## src/rtl/fp12_div.sv

```systemverilog
// Sequential unsigned fixed-point divider (12-bit, INT_LEN integer bits), radix-2 restoring.
// Define FP12_DIV_ROUND_EN for round-to-nearest (ties up) via one extra guard-bit iteration.
module fp12_div #(
   parameter int INT_LEN = 8
) (
   input  logic        clk,
   input  logic        rst,
   input  logic        in_valid,
   output logic        in_ready,
   input  logic [11:0] dividend,
   input  logic [11:0] divisor,
   output logic        out_valid,
   input  logic        out_ready,
   output logic [11:0] quotient,
   output logic        overflow,
   output logic        div_by_zero
);

   localparam int FRAC = 12 - INT_LEN;
   localparam int ITER = 12 + FRAC;
`ifdef FP12_DIV_ROUND_EN
   localparam int GUARD = 1;
`else
   localparam int GUARD = 0;
`endif
   localparam int NW = ITER + GUARD;
   localparam int CW = $clog2(NW + 1);

   typedef enum logic [1:0] {IDLE, CALC, DONE} state_t;

   state_t          state_q;
   logic [12:0]     rem_q;
   logic [NW-1:0]   num_q;
   logic [NW-1:0]   quo_q;
   logic [11:0]     div_q;
   logic [CW-1:0]   cnt_q;
   logic            dz_q;
   logic            out_valid_q;
   logic [11:0]     quotient_q;
   logic            overflow_q;
   logic            div_by_zero_q;

   logic [12:0]     rem_shift;
   logic            rem_ge;
   logic [12:0]     rem_d;
   logic [NW-1:0]   quo_d;
   logic [ITER:0]   q_full;
   logic            ovf_d;
   logic [11:0]     res_d;

   // NOTE: combinational blocks assign every output first so no latch can be inferred.
   always_comb begin
      rem_shift = {rem_q[11:0], num_q[NW-1]};
      // A set top bit would mean R' already exceeds any 12-bit divisor.
      rem_ge    = rem_q[12] | (rem_shift >= {1'b0, div_q});
      rem_d     = rem_ge ? (rem_shift - {1'b0, div_q}) : rem_shift;
      quo_d     = {quo_q[NW-2:0], rem_ge};
`ifdef FP12_DIV_ROUND_EN
      q_full    = {1'b0, quo_q[NW-1:1]} + {{ITER{1'b0}}, quo_q[0]};
`else
      q_full    = {1'b0, quo_q};
`endif
      ovf_d     = |q_full[ITER:12];
      res_d     = ovf_d ? 12'hFFF : q_full[11:0];
   end

   // NOTE: sequential state uses non-blocking assignments only, so every register
   // samples the pre-edge values regardless of statement order.
   always_ff @(posedge clk) begin
      if (rst) begin
         state_q       <= IDLE;
         rem_q         <= '0;
         num_q         <= '0;
         quo_q         <= '0;
         div_q         <= '0;
         cnt_q         <= '0;
         dz_q          <= 1'b0;
         out_valid_q   <= 1'b0;
         quotient_q    <= '0;
         overflow_q    <= 1'b0;
         div_by_zero_q <= 1'b0;
      end else begin
         case (state_q)
            IDLE: begin
               if (in_valid) begin
                  num_q   <= NW'(dividend) << (NW - 12);
                  div_q   <= divisor;
                  rem_q   <= '0;
                  quo_q   <= '0;
                  cnt_q   <= '0;
                  dz_q    <= (divisor == 12'd0);
                  state_q <= (divisor == 12'd0) ? DONE : CALC;
               end
            end
            CALC: begin
               rem_q <= rem_d;
               quo_q <= quo_d;
               num_q <= num_q << 1;
               if (cnt_q == CW'(NW - 1)) begin
                  state_q <= DONE;
               end else begin
                  cnt_q <= cnt_q + 1'b1;
               end
            end
            DONE: begin
               // First DONE cycle publishes the result; it is then held until consumed.
               if (!out_valid_q) begin
                  out_valid_q   <= 1'b1;
                  quotient_q    <= dz_q ? 12'hFFF : res_d;
                  overflow_q    <= dz_q ? 1'b0 : ovf_d;
                  div_by_zero_q <= dz_q;
               end else if (out_ready) begin
                  out_valid_q <= 1'b0;
                  state_q     <= IDLE;
               end
            end
            default: state_q <= IDLE;
         endcase
      end
   end

   assign in_ready    = (state_q == IDLE);
   assign out_valid   = out_valid_q;
   assign quotient    = quotient_q;
   assign overflow    = overflow_q;
   assign div_by_zero = div_by_zero_q;

endmodule

```

## config.mk

```make
export PLATFORM = asap7
export DESIGN_NAME = fp12_div
export DESIGN_NICKNAME = d
export VERILOG_FILES = /design/src/rtl/fp12_div.sv
export SDC_FILE = /design/constraint.sdc
export NUM_CORES = 1
export LEC_CHECK = 0
export ABC_AREA = 1
export BUFFER_PORTS_ARGS = -buffer_cell BUFx2_ASAP7_75t_R
export CAP_MARGIN = 20
export CELL_PAD_IN_SITES_DETAIL_PLACEMENT = 0
export CELL_PAD_IN_SITES_GLOBAL_PLACEMENT = 1
export CORE_ASPECT_RATIO = 1.75
export CORE_MARGIN = 1
export CORE_UTILIZATION = 32
export CORNER = TC
export CTS_CLUSTER_SIZE = 8
export DETAILED_ROUTE_END_ITERATION = 8
export GPL_TIMING_DRIVEN = 1
export PLACE_DENSITY = 0.59
export SLEW_MARGIN = 20
export SYNTH_ARGS = -nofsm -noshare
export SYNTH_HDL_FRONTEND = slang
export SYNTH_SLANG_ARGS = --single-unit
```

## constraint.sdc

```tcl
# times in ps, capacitances in fF
create_clock -name clk -period 380 [get_ports clk]
set_input_delay 19 -clock clk [delete_from_list [all_inputs] [get_ports clk]]
set_output_delay 19 -clock clk [all_outputs]
set_load 10 [all_outputs]
```

## asap7_excerpts/config.mk

```make
# Excerpt of asap7/config.mk
# A value set with ?= is a default, which the design's own settings replace.
export DONT_USE_CELLS          = *x1p*_ASAP7* *xp*_ASAP7*
export DONT_USE_CELLS          += SDF* ICG*
export IO_PLACER_H             ?= M4
export IO_PLACER_V             ?= M5
export PLACE_DENSITY ?= 0.60
export MIN_ROUTING_LAYER       ?= M2
export MIN_CLK_ROUTING_LAYER   ?= M4
export MAX_ROUTING_LAYER       ?= M7
```

## asap7_excerpts/tech.lef

```lef
# Excerpt of asap7/lef/asap7_tech_1x_201209.lef
LAYER M1
  TYPE ROUTING ;
  DIRECTION VERTICAL ;
  PITCH 0.036 ;
  WIDTH 0.018 ;
END M1
LAYER M2
  TYPE ROUTING ;
  DIRECTION HORIZONTAL ;
  WIDTH 0.018 ;
  PITCH 0.045 0.036 ;
END M2
LAYER M3
  TYPE ROUTING ;
  DIRECTION VERTICAL ;
  PITCH 0.036 ;
  WIDTH 0.018 ;
END M3
LAYER M4
  TYPE ROUTING ;
  DIRECTION HORIZONTAL ;
  PITCH 0.048 ;
  WIDTH 0.024 ;
END M4
LAYER M5
  TYPE ROUTING ;
  DIRECTION VERTICAL ;
  PITCH 0.048 ;
  WIDTH 0.024 ;
END M5
LAYER M6
  TYPE ROUTING ;
  DIRECTION HORIZONTAL ;
  PITCH 0.064 ;
  WIDTH 0.032 ;
END M6
LAYER M7
  TYPE ROUTING ;
  DIRECTION VERTICAL ;
  PITCH 0.064 ;
  WIDTH 0.032 ;
  TYPE ROUTING ;
  DIRECTION VERTICAL ;
END M7
# Excerpt of asap7/lef/asap7sc7p5t_28_R_1x_220121a.lef
SITE asap7sc7p5t
  CLASS CORE ;
  SIZE 0.054 BY 0.270 ;
END asap7sc7p5t
```

## asap7_excerpts/setRC.tcl

```tcl
# Excerpt of asap7/setRC.tcl
# kohm/um and fF/um, for estimates until the routed wires are extracted.
set_layer_rc -layer M2 -resistance 4.62311E-02 -capacitance 1.84542E-01
set_layer_rc -layer M3 -resistance 3.63251E-02 -capacitance 1.53955E-01
set_layer_rc -layer M4 -resistance 2.03083E-02 -capacitance 1.89434E-01
set_layer_rc -layer M5 -resistance 1.93005E-02 -capacitance 1.71593E-01
set_layer_rc -layer M6 -resistance 1.18619E-02 -capacitance 1.76146E-01
set_layer_rc -layer M7 -resistance 1.25311E-02 -capacitance 1.47030E-01
set_wire_rc -signal -resistance 3.23151E-02 -capacitance 1.73323E-01
set_wire_rc -clock -resistance 5.13971E-02 -capacitance 1.44549E-01
```

## asap7_excerpts/cells.lib

```liberty
/* Excerpt of the cell library that the flow read, with its values unchanged. It holds, for a
   selection of cell families, the type with the most total area after synthesis of run 1. Some
   cells of the worst setup path after synthesis of run 1 are included. Some of that path's arcs
   have their delay table, with only the index points near the path's slews and loads. Of an arc's
   conditions, only those that set its delay on the path are kept. Further tables are examples, with
   their first few index points only. All files have the units and conditions of the first. Other
   cells, attributes and tables are omitted. */
/* asap7/lib/NLDM/asap7sc7p5t_AO_RVT_TT_nldm_211120.lib.gz */
library (asap7sc7p5t_AO_RVT_TT_nldm_211120) {
  delay_model : table_lookup;
  capacitive_load_unit (1,ff);
  leakage_power_unit : "1pW";
  time_unit : "1ps";
  voltage_unit : "1V";
  nom_temperature : 25;
  nom_voltage : 0.7;
  operating_conditions (PVT_0P7V_25C) {
    process : 1;
    temperature : 25;
    voltage : 0.7;
  }
  lu_table_template (delay_template_7x7_x1) {
    variable_1 : input_net_transition;
    variable_2 : total_output_net_capacitance;
  }
  cell (AOI21x1_ASAP7_75t_R) {
    area : 0.11664;
    leakage_power () {
      value : 126.959;
    }
    pin (Y) {
      direction : output;
      function : "(!A1 * !B) + (!A2 * !B)";
      timing () {
        related_pin : "A2";
        timing_sense : negative_unate;
        timing_type : combinational;
        cell_rise (delay_template_7x7_x1) {
          index_1 ("5, 10, 20");
          index_2 ("0.36, 0.72");
          values ( \
            "8.81627, 10.2534", \
            "10.205, 11.6247", \
            "12.4691, 14.1163" \
          );
        }
      }
    }
    pin (A1) {
      direction : input;
      capacitance : 1.11252;
      rise_capacitance : 1.09883;
      fall_capacitance : 1.11252;
    }
    pin (A2) {
      direction : input;
      capacitance : 0.963289;
      rise_capacitance : 0.963289;
      fall_capacitance : 0.962465;
    }
    pin (B) {
      direction : input;
      capacitance : 1.13437;
      rise_capacitance : 1.13437;
      fall_capacitance : 1.1324;
    }
  }
}
/* asap7/lib/NLDM/asap7sc7p5t_INVBUF_RVT_TT_nldm_220122.lib.gz */
library (asap7sc7p5t_INVBUF_RVT_TT_nldm_211120) {
  lu_table_template (delay_template_7x7_x1) {
    variable_1 : input_net_transition;
    variable_2 : total_output_net_capacitance;
  }
  cell (INVx1_ASAP7_75t_R) {
    area : 0.04374;
    leakage_power () {
      value : 51.1588;
    }
    pin (Y) {
      direction : output;
      function : "!A";
      timing () {
        related_pin : "A";
        timing_sense : negative_unate;
        timing_type : combinational;
        cell_fall (delay_template_7x7_x1) {
          index_1 ("40, 80, 160");
          index_2 ("1.44, 2.88");
          values ( \
            "17.8226, 24.5832", \
            "23.7179, 33.1966", \
            "31.2389, 44.3655" \
          );
        }
      }
    }
    pin (A) {
      direction : input;
      capacitance : 0.619928;
      rise_capacitance : 0.619928;
      fall_capacitance : 0.619647;
    }
  }
}
/* asap7/lib/NLDM/asap7sc7p5t_OA_RVT_TT_nldm_211120.lib.gz */
library (asap7sc7p5t_OA_RVT_TT_nldm_211120) {
  lu_table_template (delay_template_7x7_x1) {
    variable_1 : input_net_transition;
    variable_2 : total_output_net_capacitance;
  }
  cell (OA21x2_ASAP7_75t_R) {
    area : 0.10206;
    pin (Y) {
      direction : output;
      function : "(A1 * B) + (A2 * B)";
      timing () {
        related_pin : "A2";
        timing_sense : positive_unate;
        timing_type : combinational;
        cell_fall (delay_template_7x7_x1) {
          index_1 ("20, 40");
          index_2 ("1.44, 2.88, 5.76");
          values ( \
            "28.2634, 31.7266, 37.4671", \
            "34.282, 37.7652, 43.53" \
          );
        }
      }
    }
    pin (A1) {
      direction : input;
      capacitance : 0.554684;
      rise_capacitance : 0.547145;
      fall_capacitance : 0.554684;
    }
    pin (A2) {
      direction : input;
      capacitance : 0.584891;
      rise_capacitance : 0.583924;
      fall_capacitance : 0.584891;
    }
    pin (B) {
      direction : input;
      capacitance : 0.572654;
      rise_capacitance : 0.572654;
      fall_capacitance : 0.565111;
    }
  }
}
/* asap7/lib/NLDM/asap7sc7p5t_SEQ_RVT_TT_nldm_220123.lib */
library (asap7sc7p5t_SEQ_RVT_TT_nldm_220123) {
  lu_table_template (delay_template_7x7) {
    variable_1 : input_net_transition;
    variable_2 : total_output_net_capacitance;
  }
  power_lut_template (passive_power_template_7x1) {
    variable_1 : input_transition_time;
  }
  cell (DFFHQNx1_ASAP7_75t_R) {
    area : 0.2916;
    leakage_power () {
      value : 229.737;
    }
    pin (QN) {
      direction : output;
      function : "IQN";
      timing () {
        related_pin : "CLK";
        timing_sense : non_unate;
        timing_type : rising_edge;
        cell_fall (delay_template_7x7) {
          index_1 ("5, 10, 20");
          index_2 ("1.44, 2.88");
          values ( \
            "50.6291, 58.9449", \
            "52.3665, 60.6831", \
            "55.6394, 63.9543" \
          );
        }
      }
    }
    pin (CLK) {
      direction : input;
      capacitance : 0.474736;
      rise_capacitance : 0.474467;
      fall_capacitance : 0.474736;
      internal_power () {
        when : "(!D * !QN)";
        fall_power (passive_power_template_7x1) {
          index_1 ("5, 10");
          values ( \
            "0.573837, 0.570405" \
          );
        }
      }
    }
    pin (D) {
      direction : input;
      capacitance : 0.558822;
      rise_capacitance : 0.558822;
      fall_capacitance : 0.555706;
    }
    ff (IQN,IQNN) {
      clocked_on : "CLK";
      next_state : "!D";
    }
  }
}
/* asap7/lib/NLDM/asap7sc7p5t_SIMPLE_RVT_TT_nldm_211120.lib.gz */
library (asap7sc7p5t_SIMPLE_RVT_TT_nldm_211120) {
  lu_table_template (delay_template_7x7_x1) {
    variable_1 : input_net_transition;
    variable_2 : total_output_net_capacitance;
  }
  cell (NAND2x1_ASAP7_75t_R) {
    area : 0.08748;
    leakage_power () {
      value : 91.2355;
    }
    pin (Y) {
      direction : output;
      function : "(!A) + (!B)";
      timing () {
        related_pin : "B";
        timing_sense : negative_unate;
        timing_type : combinational;
        cell_rise (delay_template_7x7_x1) {
          index_1 ("10, 20");
          index_2 ("0.72, 1.44");
          values ( \
            "10.162, 13.1686", \
            "13.3084, 16.7799" \
          );
        }
      }
    }
    pin (A) {
      direction : input;
      capacitance : 0.990183;
      rise_capacitance : 0.990183;
      fall_capacitance : 0.953971;
    }
    pin (B) {
      direction : input;
      capacitance : 0.990331;
      rise_capacitance : 0.988843;
      fall_capacitance : 0.990331;
    }
  }
  cell (NOR2x1_ASAP7_75t_R) {
    area : 0.08748;
    leakage_power () {
      value : 82.0628;
    }
    pin (Y) {
      direction : output;
      function : "(!A * !B)";
      timing () {
        related_pin : "B";
        timing_sense : negative_unate;
        timing_type : combinational;
        cell_fall (delay_template_7x7_x1) {
          index_1 ("20, 40");
          index_2 ("1.44, 2.88, 5.76");
          values ( \
            "14.8341, 19.867, 29.299", \
            "19.5744, 26.2043, 36.3938" \
          );
        }
      }
    }
    pin (A) {
      direction : input;
      capacitance : 1.00136;
      rise_capacitance : 0.963743;
      fall_capacitance : 1.00136;
    }
    pin (B) {
      direction : input;
      capacitance : 1.01718;
      rise_capacitance : 1.01718;
      fall_capacitance : 1.01471;
    }
  }
  cell (XOR2x2_ASAP7_75t_R) {
    area : 0.16038;
    pin (Y) {
      direction : output;
      function : "(A * !B) + (!A * B)";
      timing () {
        related_pin : "A";
        timing_sense : negative_unate;
        timing_type : combinational;
        when : "B";
        cell_fall (delay_template_7x7_x1) {
          index_1 ("10, 20, 40");
          index_2 ("1.44, 2.88");
          values ( \
            "27.7236, 30.7287", \
            "30.4971, 33.4898", \
            "34.4458, 37.431" \
          );
        }
      }
    }
    pin (A) {
      direction : input;
      capacitance : 0.920837;
      rise_capacitance : 0.839147;
      fall_capacitance : 0.920837;
    }
    pin (B) {
      direction : input;
      capacitance : 0.972031;
      rise_capacitance : 0.972031;
      fall_capacitance : 0.964337;
    }
  }
}
```

Cells and area after synthesis of run 1, for the excerpt's cell types.
Cells by type: DFFHQNx1 (number 76, total area 22.162 µm²); NAND2x1 (number 56, total area 4.899 µm²); AOI21x1 (number 41, total area 4.782 µm²); INVx1 (number 87, total area 3.805 µm²); NOR2x1 (number 41, total area 3.587 µm²); OA21x2 (number 31, total area 3.164 µm²); XOR2x2 (number 16, total area 2.566 µm²); other types (26) (number 204, total area 21.885 µm²); all cells (number 552, total area 66.849 µm²).

Slew, load and delay along the worst setup path after synthesis of run 1. No wires, ideal clock.

Path kind: register to register. Clock arrival at the launching flip-flop: 0.0 ps.

Arc by arc: DFFHQNx1 (timing arc CLK to QN, edges rise to fall, input slew 0.0 ps, fanout 3, output load 2.66 fF, arc delay 55.9 ps); INVx1 (timing arc A to Y, edges fall to rise, input slew 33.5 ps, fanout 4, output load 3.77 fF, arc delay 29.5 ps); NOR2x1 (timing arc B to Y, edges rise to fall, input slew 39.3 ps, fanout 1, output load 1.49 fF, arc delay 19.7 ps); FAx1 (timing arc CI to CON, edges fall to rise, input slew 23.5 ps, fanout 3, output load 2.58 fF, arc delay 39.2 ps); INVx1 (timing arc A to Y, edges rise to fall, input slew 66.0 ps, fanout 2, output load 1.82 fF, arc delay 23.9 ps); OA21x2 (timing arc A2 to Y, edges fall to fall, input slew 26.9 ps, fanout 2, output load 2.02 fF, arc delay 31.7 ps); OAI21x1 (timing arc A1 to Y, edges fall to rise, input slew 13.5 ps, fanout 2, output load 1.83 fF, arc delay 17.4 ps); XOR2x2 (timing arc A to Y, edges rise to fall, input slew 24.2 ps, fanout 1, output load 0.99 fF, arc delay 30.4 ps); NAND2x1 (timing arc B to Y, edges fall to rise, input slew 10.5 ps, fanout 1, output load 0.99 fF, arc delay 11.4 ps); NAND2x1 (timing arc A to Y, edges rise to fall, input slew 22.6 ps, fanout 1, output load 0.96 fF, arc delay 11.8 ps); AOI21x1 (timing arc A2 to Y, edges fall to rise, input slew 12.8 ps, fanout 1, output load 0.56 fF, arc delay 11.7 ps).

Data arrival time: 282.7 ps. Required time: 358.5 ps. Setup slack: 75.8 ps.

==> summary.txt, run 1 <==
Synthesis
  – Synth Warn #: 1
  – Synth top area share: 0.332
  – Avg Cell Area, Syn: between 0.1 and 0.15 um^2
  – Largest cells by area after synthesis: DFFHQNx1_ASAP7_75t_R 33%, NAND2x1_ASAP7_75t_R 7.3%, AOI21x1_ASAP7_75t_R 7.2%
  – Post-Synthesis Cells: about 550
  – Post-synthesis cell type count: 33
  – Share of synthesized registers carrying an async set or reset: 0
  – Most used flip-flop cell after synthesis: DFFHQNx1_ASAP7_75t_R
  – Synthesis-stage register bit count: 76
  – Mapped Area: between 60 and 70 um^2
  – Sequential area share after synthesis: 0.332
  – Total nets after synthesis: about 580
  – Largest area contributor in the synthesized netlist: DFFHQNx1_ASAP7_75t_R

Detailed routing
  – Total via count in the routed design: 4756
  – Antenna-violating nets left: 0
  – Number of remaining DRC errors: 0
  – DR iter-0 viols: 51
  – Average detailed-routed wire length per instance: 1.98 um
  – Routed M2 length: about 500 um
  – Vias per cell: between 6 and 7
  – Number of iterations in the first detailed-routing pass: 4
  – Routed length on M4: about 61 um
  – Total length of routed M3 wires: approximately 880 um
  – Detailed Route WL: about 1500 um

Clocking
  – CTS tree: done
  – Post-cts resize count: 0
  – Hold-fix buffer count after cts: 33
  – Clock slew at the register clock pins of the worst setup and hold paths: between 20 and 30 ps
  – Latest clock arrival within the worst-skew pair: 66 ps
  – Clock Sink Count: 76
  – Post CTS Setup Buffer Count: 0
  – Clk root buf: BUFx4_ASAP7_75t_R
  – Number of clock buffers inserted by TritonCTS: 9
  – Maximum clock insertion buffer count: 2
  – CTS H-Tree Depth: 3

Power and ir drop
  – Worst VDD drop: about 3100 uV
  – P_leak: around 68 nW
  – Total power per unit cell area: between 10000 and 15000 nW/um^2

Cells and area
  – Combined flip-flop and latch cell area: around 22 um^2
  – Syn-to-layout area delta: 15.4%
  – Nets@finish: about 650
  – Antenna cells: 0
  – Multi-input combinational cell area: approximately 38 um^2
  – Fraction of final layout cells with drive strength greater than 1: 0.364
  – Filler cells: roughly 1100

Floorplan
  – Ports placed on the boundary: 44
  – Number of core rows: 70
  – Placeable core region: between 200 and 250 um^2
  – Starting Density: 0.326
  – Chip height: around 21 um
  – Die Area: ~270 um^2
  – Die width: approximately 13 um

Timing
  – Setup Viol. Count Final: 0
  – Worst hold margin: 6.56 ps
  – Max-slew headroom: 0.517
  – RSZ-0062 raised after global routing: false
  – Time the worst path needs with I/O delays and setup: roughly 340 ps
  – Tcrit/Tclk final: 0.895
  – Hold Fails Final Rpt: 0
  – Transition time of the tightest slew-check pin: between 150 and 200 ps
  – Fmax: just under 3 GHz
  – Max-slew violation total from the final report: 0
  – Max Clock Skew: approximately 4.7 ps
  – Total Negative Setup Slacks: 0 ps

Global routing
  – Pin count of the biggest net entering global routing: 58
  – Number of global-route vias before repair: between 4000 and 5000
  – M4 track utilization from global routing: 0.0153
  – GR Layer Usage M3: 0.163
  – Busiest grt layer: M3
  – Global-route wire length before repair: 2350 um
  – Total gr overflow: 0
  – Overall global routing resource usage: 0.0693
  – Global-route track usage on M2: 0.124

Setup path
  – Reg-to-reg critical path endpoint: rem_q[8]$_SDFFE_PP0P_
  – Maximum cell stage delay along the critical path: slightly below 70 ps
  – Critical Path RT: 431 ps
  – Critical register-to-register path startpoint: num_q[15]$_SDFFE_PP0P_
  – Worst-path maximum fanout: 4
  – Crit path launch type: flip-flop
  – Classification of the worst setup path: reg2reg
  – Endpoint of the worst setup timing path: rem_q[8]$_SDFFE_PP0P_
  – Worst setup path startpoint: num_q[15]$_SDFFE_PP0P_
  – Cell-by-cell listing of the critical path: INVx1 > NOR2x1 > FAx1 > INVx1 > OA21x2 > OAI21x1 > XOR2x2 > NAND2x1 > NAND2x1 > AOI21x1
  – CP arrival: between 300 and 400 ps
  – Highest-delay cell along the critical path: DFFHQNx1_ASAP7_75t_R
  – Register-to-Register Path Depth: 10
  – Register-to-register setup slack: roughly 40 ps
  – Critical Path Sink Type: flip-flop

Job
  – Maximum Capacitance Violations: 0

Placement
  – Post-DP HPWL: around 1200 um
  – Quantity of I/O buffers inserted on ports: 43
  – GP Congestion: 0.533

Min path
  – Hold Crit Class: in2reg

Outcome
  – Result of the run: finished, final reports clean
## flip-flops by register name (all words and copies together) (netlist names)
| name | cells |
|---|---|
| dz_q | 1 |
| rem_q | 13 |
| cnt_q | 5 |
| quo_q | 16 |
| overflow | 1 |
| state_q | 2 |
| div_q | 12 |
| num_q | 12 |
| out_valid | 1 |
| quotient | 12 |
| div_by_zero | 1 |
## area by class of cell
class / count / share of cell area
well taps: 140 / 0.0529
clock buffers: 12 / 0.0259
clock inverters: 4 / 0.00510
multi-input cells: 355 / 0.490
inverters: 91 / 0.0523
repair buffers: 89 / 0.0864
flip-flops and latches: 76 / 0.287
## synth_stat cells (2+ instances only)
master	count
AND3x1_ASAP7_75t_R	8
NAND2x2_ASAP7_75t_R	3
DFFHQNx1_ASAP7_75t_R	76
NAND3x1_ASAP7_75t_R	4
OR2x2_ASAP7_75t_R	4
OAI21x1_ASAP7_75t_R	27
OAI22x1_ASAP7_75t_R	2
OA21x2_ASAP7_75t_R	31
NOR2x2_ASAP7_75t_R	5
AOI22x1_ASAP7_75t_R	2
XNOR2x2_ASAP7_75t_R	7
AND2x2_ASAP7_75t_R	27
NOR2x1_ASAP7_75t_R	41
OR3x1_ASAP7_75t_R	16
BUFx6f_ASAP7_75t_R	2
OR5x1_ASAP7_75t_R	2
AOI21x1_ASAP7_75t_R	41
XOR2x2_ASAP7_75t_R	16
BUFx2_ASAP7_75t_R	24
OA211x2_ASAP7_75t_R	25
INVx1_ASAP7_75t_R	87
INVx2_ASAP7_75t_R	4
AO21x1_ASAP7_75t_R	18
NAND2x1_ASAP7_75t_R	56
AO32x1_ASAP7_75t_R	16
## kinds of logic (layout without fill, tap and decap cells)
group                    after synthesis  after routing  synth area share
XOR/XNOR                              23             23            0.0552
adder cells (fa/ha/maj)                1              1           0.00305
AND/OR/NAND/NOR                      169            169             0.238
buffers and inverters                121            196             0.103
flip-flops                            76             76             0.332
AO/OA/AOI/OAI                        162            162             0.270
## cells in the final DEF, fill, tap and decap left out, drive strengths merged, types with 18 or more instances in the layout
cell	netlist	layout
AND2	27	27
AO21	18	18
AOI21	41	41
BUF	30	101
DFFHQN	76	76
INV	91	95
NAND2	59	59
NOR2	46	46
OA21	31	31
OA211	25	25
OAI21	27	27
## worst max-delay path, delay by kind of cell (launching register included)
kind / cells / cell delay (ps)
buffers and inverters: 2 / 61
DFF: 1 / 68
AOI/OAI and AO/OA: 3 / 68
adders and majority gates: 1 / 48
xor gates and xnor gates: 1 / 31
and+or+nand+nor: 3 / 48
## report_power, final
group	leakage, nW	switching (mW)	internal, mW
registers	16.9	0.0220	0.267
clock network	3.30	0.0973	0.112
logic	47.4	0.218	0.141
## metrics by stage
stage | area [um^2] | instances | utilization | setup WS, ps | power (mW)
global route | 77.2 | 767 | 0.376 | 25.4 | 0.886
finish | 77.2 | 767 | 0.376 | 39.8 | 0.857
global placement | 72.0 | 713 | 0.351 | 41.1 | 0.652
floorplan | 66.8 | 552 | - | 75.8 | 0.622
detailed placement | 72.0 | 713 | 0.351 | 38.8 | 0.653
CTS | 76.8 | 762 | 0.374 | 35.8 | 0.862
## how the worst min path moves through the flow
| stage | start | cells after the start | slack (ps) | end |
|---|---|---|---|---|
| after floorplan | divisor[0] | 1 | 30 | div_q[0]$_SDFFE_PP0P_ |
| after global placement | divisor[4] | 2 | 48 | div_q[4]$_SDFFE_PP0P_ |
| after detailed placement | divisor[4] | 2 | 48 | div_q[4]$_SDFFE_PP0P_ |
| after CTS | dividend[1] | 3 | 0.2 | num_q[5]$_SDFFE_PP0P_ |
| after global routing | divisor[4] | 4 | 5 | div_q[4]$_SDFFE_PP0P_ |
| final | rst | 3 | 7 | rem_q[6]$_SDFFE_PP0P_ |
## routing by layer
layer  up-vias  part of all wire
M1        1936                 -
M6           0                 0
M2        2616              0.34
M5           0             0.045
M7           -                 0
M4          41             0.040
M3         163              0.58
No activity file was read; power rests on OpenSTA's default activity.
==> run 2, diff against run 1 <==
--- a/config.mk
+++ b/config.mk
@@ -5,7 +5,6 @@
 export SDC_FILE = /design/constraint.sdc
 export NUM_CORES = 1
 export LEC_CHECK = 0
-export ABC_AREA = 1
 export BUFFER_PORTS_ARGS = -buffer_cell BUFx2_ASAP7_75t_R
 export CAP_MARGIN = 20
 export CELL_PAD_IN_SITES_DETAIL_PLACEMENT = 0
@@ -17,7 +16,7 @@
 export CTS_CLUSTER_SIZE = 8
 export DETAILED_ROUTE_END_ITERATION = 8
 export GPL_TIMING_DRIVEN = 1
-export PLACE_DENSITY = 0.59
+export PLACE_DENSITY = 0.58
 export SLEW_MARGIN = 20
 export SYNTH_ARGS = -nofsm -noshare
 export SYNTH_HDL_FRONTEND = slang
==> run 2 against run 1 <==
Compared with the run above: sequential share of layout area rose by 3.9 points; final cell count fell by 17%; via count shrank 13%; register-to-register slack got worse by 9 ps; largest cell class unchanged.
==> summary.txt, run 2 <==
Synthesis
  – Post-Synthesis Cells: about 440
  – Largest cells by area after synthesis: DFFHQNx1_ASAP7_75t_R 38%, OA211x2_ASAP7_75t_R 6.2%, NAND2x1_ASAP7_75t_R 5.8%
  – Sequential area share after synthesis: 0.380
  – Synth top area share: 0.380
  – Mapped Area: 58.3 um^2
  – Avg Cell Area, Syn: ~0.13 um^2
  – Synthesis-stage register bit count: between 70 and 80
  – Post-synthesis cell type count: between 40 and 50
  – Synth Warn #: 1
  – Largest area contributor in the synthesized netlist: DFFHQNx1_ASAP7_75t_R
  – Most frequent cell after synthesis: DFFHQNx1_ASAP7_75t_R
  – Most used flip-flop cell after synthesis: DFFHQNx1_ASAP7_75t_R
  – Total nets after synthesis: between 400 and 500
  – Most frequent cells after synthesis: 76 x DFFHQNx1_ASAP7_75t_R, 53 x INVx1_ASAP7_75t_R, 39 x NAND2x1_ASAP7_75t_R
  – Share of synthesized registers carrying an async set or reset: 0

Placement
  – Post-DP HPWL: between 800 and 900 um
  – GP Congestion: roughly 0.54
  – Post-Place Cell Area: roughly 64 um^2
  – Quantity of I/O buffers inserted on ports: 43

Global routing
  – Number of global-route vias before repair: between 3000 and 4000
  – Global-route wire length before repair: 1960 um
  – Overall global routing resource usage: 0.0638
  – Total gr overflow: 0
  – Pin count of the biggest net entering global routing: 49

Timing
  – Max-slew violation total from the final report: 0
  – Total Negative Setup Slacks: 0 ps
  – Max-slew headroom: 0.551
  – Tcrit/Tclk final: 0.919
  – Setup Viol. Count Final: 0
  – Fmax: about 2.9 GHz
  – RSZ-0062 raised after global routing: false
  – Max Clock Skew: roughly 4.6 ps
  – Transition time of the tightest slew-check pin: 144 ps
  – Worst hold margin: about 3.6 ps
  – Time the worst path needs with I/O delays and setup: approximately 350 ps
  – Hold Fails Final Rpt: 0

Cells and area
  – Most common cell after layout, fill and taps aside: DFFHQNx1_ASAP7_75t_R
  – Nets@finish: between 500 and 600
  – Post-route cell area: around 68 um^2
  – Syn-to-layout area delta: 16.5%
  – Utilization after layout: 0.382
  – Commonest cells after routing, fill and taps aside: 76 x DFFHQNx1_ASAP7_75t_R, 75 x BUFx2_ASAP7_75t_R, 53 x INVx1_ASAP7_75t_R
  – Antenna cells: 0
  – Max reg flops: 16
  – Largest registers: quo_q: 16 flops, rem_q: 13 flops
  – Fraction of final layout cells with drive strength greater than 1: 0.418
  – Largest reg by FF count: quo_q

Clocking
  – Post CTS Setup Buffer Count: 0
  – Post-cts resize count: 0
  – Clock Sink Count: 76
  – Latest clock arrival within the worst-skew pair: around 64 ps
  – Maximum clock insertion buffer count: 2
  – Hold-fix buffer count after cts: 27
  – CTS tree: done
  – Clk root buf: BUFx4_ASAP7_75t_R
  – Number of clock buffers inserted by TritonCTS: 9
  – Clock slew at the register clock pins of the worst setup and hold paths: 26 ps
  – CTS H-Tree Depth: 3

Setup path
  – Worst setup path startpoint: div_q[7]$_SDFFE_PP0P_
  – Critical Path RT: about 430 ps
  – Classification of the worst setup path: reg2reg
  – CP arrival: 401 ps
  – Register-to-Register Path Depth: 7
  – Worst-path maximum fanout: 14
  – Critical Path Sink Type: flip-flop
  – Critical register-to-register path startpoint: div_q[7]$_SDFFE_PP0P_
  – Crit path launch type: flip-flop

Floorplan
  – Starting Density: 0.327
  – Ports placed on the boundary: 44
  – Chip height: between 15 and 20 um
  – Die width: roughly 12 um
  – Number of core rows: 65
  – Placeable core region: roughly 180 um^2
  – Die Area: roughly 240 um^2

Detailed routing
  – Routed M2 length: roughly 450 um
  – Vias per cell: around 6.4
  – Routed length on M4: about 61 um
  – Detailed Route WL: between 1000 and 1500 um
  – Total length of routed M3 wires: slightly below 700 um
  – Antenna-violating nets left: 0
  – DR iter-0 viols: 89
  – Total via count in the routed design: between 4000 and 5000
  – Average detailed-routed wire length per instance: approximately 1.9 um
  – Number of iterations in the first detailed-routing pass: 4
  – Number of remaining DRC errors: 0

Min path
  – Count of cells along the worst hold path: 3
  – Hold Crit Class: in2reg
  – Startpoint of the lowest-slack hold path: divisor[10]

Job
  – Maximum Capacitance Violations: 0

Outcome
  – Result of the run: finished, final reports clean

Power and ir drop
  – Total power of the final layout: ~0.64 mW
  – Total power per unit cell area: ~9500 nW/um^2
  – P_leak: ~57 nW
  – Worst VDD drop: between 2000 and 3000 uV
-- run 2: cell types whose count changed after synthesis, sizes merged, moves of 10 or more --
cell	before	now
AOI211	0	12
AO32	16	6
XOR2	16	3
NAND2	59	39
OA21	31	13
NOR2	46	4
INV	91	55
AOI21	41	4
OAI21	27	4
AO221	0	16
OAI22	2	17
-- run 2: cell type report --
type / count / area (um^2)
sequential: 76 / 22.2
inverter: 55 / 2.43
fill: 887 / 110
timing repair buffer: 84 / 6.33
clock inverter: 5 / 0.423
tap: 130 / 3.79
clock buffer: 11 / 1.20
multi-input combinational: 278 / 31.6
-- run 2: worst paths after layout --
check                      endpoint  slack, ps
max          rem_q[10]$_SDFFE_PP0P_         31
max reg2reg  rem_q[10]$_SDFFE_PP0P_         31
min          div_q[10]$_SDFFE_PP0P_          4
min reg2reg   cnt_q[3]$_SDFFE_PP0P_         53
-- run 2: critical path, cell delays in order (launching register included) --
cell                  delay (ps)
DFFHQNx1_ASAP7_75t_R          71
XNOR2x2_ASAP7_75t_R           47
AND2x2_ASAP7_75t_R            23
OR3x2_ASAP7_75t_R             38
AND5x1_ASAP7_75t_R            33
AOI21x1_ASAP7_75t_R           57
AO32x1_ASAP7_75t_R            41
AO31x2_ASAP7_75t_R            25
-- run 2: cell families (layout without fill, tap and decap cells) --
group / Yosys count / count (layout) / synth area share
compound gates: 128 / 128 / 0.282
simple gates: 128 / 128 / 0.200
buf+inv: 82 / 155 / 0.0780
flops: 76 / 76 / 0.380
xor+xnor: 18 / 18 / 0.0497
fa+ha+maj: 4 / 4 / 0.0102
-- run 2: where the power goes --
group          switching, mW  internal [mW]
logic                  0.117         0.0976
registers             0.0159          0.263
clock network         0.0886         0.0627
-- run 2: per-stage QoR --
| stage | std cells | worst slack [ps] |
|---|---|---|
| after floorplan | 436 | 56.7 |
| after global placement | 592 | 31.9 |
| after detailed placement | 592 | 32.0 |
| after CTS | 635 | 33.0 |
| after global routing | 639 | 20.9 |
| final | 639 | 30.8 |
-- run 2: routing by layer --
layer | vias to the layer above | share of wire | global-route usage
M6 | 0 | 0 | 0
M7 | - | 0 | 0
M3 | 157 | 0.56 | 0.146
M1 | 1681 | - | -
M4 | 24 | 0.049 | 0.0158
M2 | 2254 | 0.36 | 0.124
M5 | 0 | 0.027 | 0.0198
==> run 3, diff against run 2 <==
==> constraint.sdc (replaced) <==
# times in ps, capacitances in fF
create_clock -name clk -period 380 [get_ports clk]
set_input_delay 76 -clock clk [delete_from_list [all_inputs] [get_ports clk]]
set_output_delay 76 -clock clk [all_outputs]
set_load 10 [all_outputs]
==> run 3 against run 2 <==
Compared with the run above: non-clock buffer count shrank 30; global-route usage grew 0.13 points; sequential share of layout area grew 0.77 points; final cell count shrank 4.7%; critical path type unchanged; clock skew is essentially flat; hold slack gained 37 ps; first-iteration DRC count grew 43%.
==> summary.txt, run 3 (synthesis gave the netlist of run 2 again) <==
Setup path
  – Cell-by-cell listing of the critical path: INVx2 > OA211x2 > OR4x1 > OR3x2 > AOI21x1 > AO32x1 > AO31x2
  – Worst setup path startpoint: rem_q[6]$_SDFFE_PP0P_
  – Critical Path RT: 432 ps
  – Maximum cell stage delay along the critical path: ~67 ps
  – Highest-delay cell along the critical path: DFFHQNx1_ASAP7_75t_R
  – Worst-path maximum fanout: 14
  – CP arrival: 407 ps
  – Critical register-to-register path startpoint: rem_q[6]$_SDFFE_PP0P_
  – Critical Path Sink Type: flip-flop
  – Classification of the worst setup path: reg2reg
  – Crit path launch type: flip-flop

Timing
  – Total Negative Setup Slacks: 0 ps
  – Max-slew headroom: 0.549
  – Max-slew violation total from the final report: 0
  – Time the worst path needs with I/O delays and setup: about 350 ps
  – Max Clock Skew: 4.60 ps
  – RSZ-0062 raised after global routing: false
  – Setup Viol. Count Final: 0
  – Worst hold margin: 40.8 ps
  – Tcrit/Tclk final: 0.932
  – Hold Fails Final Rpt: 0
  – Least setup slack across all paths after layout: about 26 ps
  – Transition time of the tightest slew-check pin: between 100 and 150 ps
  – Fmax: 2.82 GHz

Cells and area
  – Fraction of final layout cells with drive strength greater than 1: 0.382
  – Largest reg by FF count: quo_q
  – Nets@finish: a little over 500
  – Commonest cells after routing, fill and taps aside: 76 x DFFHQNx1_ASAP7_75t_R, 53 x INVx1_ASAP7_75t_R, 43 x BUFx2_ASAP7_75t_R
  – Most common cell after layout, fill and taps aside: DFFHQNx1_ASAP7_75t_R
  – Post-route cell area: about 66 um^2
  – Syn-to-layout area delta: 13.8%
  – Final Instance Count excl. Fillers: roughly 610
  – Largest registers: quo_q: 16 flops, rem_q: 13 flops
  – Filler cells: around 910
  – Utilization after layout: 0.373
  – Max reg flops: 16
  – Antenna cells: 0

Outcome
  – Result of the run: finished, final reports clean

Clocking
  – Post-cts resize count: 0
  – Clock slew at the register clock pins of the worst setup and hold paths: 27 ps
  – Hold-fix buffer count after cts: 0
  – Number of clock buffers inserted by TritonCTS: 9
  – Clock Sink Count: 76
  – Post CTS Setup Buffer Count: 0
  – CTS H-Tree Depth: 3
  – Latest clock arrival within the worst-skew pair: 65 ps
  – Clk root buf: BUFx4_ASAP7_75t_R
  – Maximum clock insertion buffer count: 2
  – CTS tree: done

Floorplan
  – Ports placed on the boundary: between 40 and 50
  – Placeable core region: ~180 um^2
  – Number of core rows: between 60 and 70
  – Die width: 12.2 um
  – Die Area: between 200 and 250 um^2
  – Starting Density: 0.327
  – Chip height: ~20 um

Detailed routing
  – Total length of routed M3 wires: between 700 and 800 um
  – Detailed Route WL: 1260 um
  – Number of remaining DRC errors: 0
  – Number of iterations in the first detailed-routing pass: 3
  – Vias per cell: roughly 6.6
  – Average detailed-routed wire length per instance: roughly 2.1 um
  – Routed M2 length: 445 um
  – Total via count in the routed design: between 3000 and 4000
  – Top layer reached by signal wires: M5
  – DR iter-0 viols: roughly 130
  – Antenna-violating nets left: 0
  – Routed length on M4: about 63 um

Global routing
  – Global-route wire length before repair: just under 2000 um
  – Overall global routing resource usage: 0.0651
  – Number of global-route vias before repair: around 4000
  – Pin count of the biggest net entering global routing: 49
  – Total gr overflow: 0

Min path
  – Hold Crit Class: in2reg
  – Startpoint of the lowest-slack hold path: rst

Power and ir drop
  – Worst VDD drop: between 2000 and 3000 uV
  – Total power per unit cell area: 10000 nW/um^2
  – Total power of the final layout: between 0.6 and 0.7 mW
  – P_leak: approximately 56 nW

Placement
  – Count of placed standard cells including taps: about 590
  – Post-DP HPWL: ~930 um
  – Setup WS pre-CTS: about 27 ps
  – Quantity of I/O buffers inserted on ports: 43
  – Post-Place Cell Area: roughly 64 um^2
  – GP Congestion: between 0.5 and 0.6

Job
  – Maximum Capacitance Violations: 0
run 3: cell types whose count changed in the layout (fill, tap and decap cells not counted), sizes merged:
cell     previous run  this run
INV                60        59
BUF                95        65
CKINVDC             0         1
run 3: worst paths after layout:
path	depth (start not counted)	slack (ps)	to
worst min-delay path	2	41	rem_q[12]$_SDFFE_PP0P_
worst max-delay path	7	26	rem_q[10]$_SDFFE_PP0P_
worst min register to register	1	53	cnt_q[3]$_SDFFE_PP0P_
worst max register to register	7	26	rem_q[10]$_SDFFE_PP0P_
run 3: area by class of cell:
cell class,count,area (um^2),area share
clock buffer,11,1.47,0.0222
clock inverter,5,0.685,0.0103
inverter,55,2.43,0.0367
multi-input combinational,278,31.6,0.477
sequential,76,22.2,0.334
tap,130,3.79,0.0571
timing repair buffer,54,4.21,0.0635
run 3: per-layer routing:
layer	global-route usage	up-vias
M5	0.0188	0
M3	0.152	141
M6	0	0
M7	0	-
M1	-	1622
M2	0.125	2206
M4	0.0155	30
run 3: worst max-delay path, delay by kind of cell (launching register included):
kind,cells,cell delay [ps]
buf+inv,1,16
simple gates,2,89
compound gates,4,168
flops,1,67
run 3: where the power goes:
part           internal, mW  total, mW  switching (mW)
clock network        0.0811      0.174          0.0931
logic                0.0940      0.211           0.117
registers             0.263      0.279          0.0159
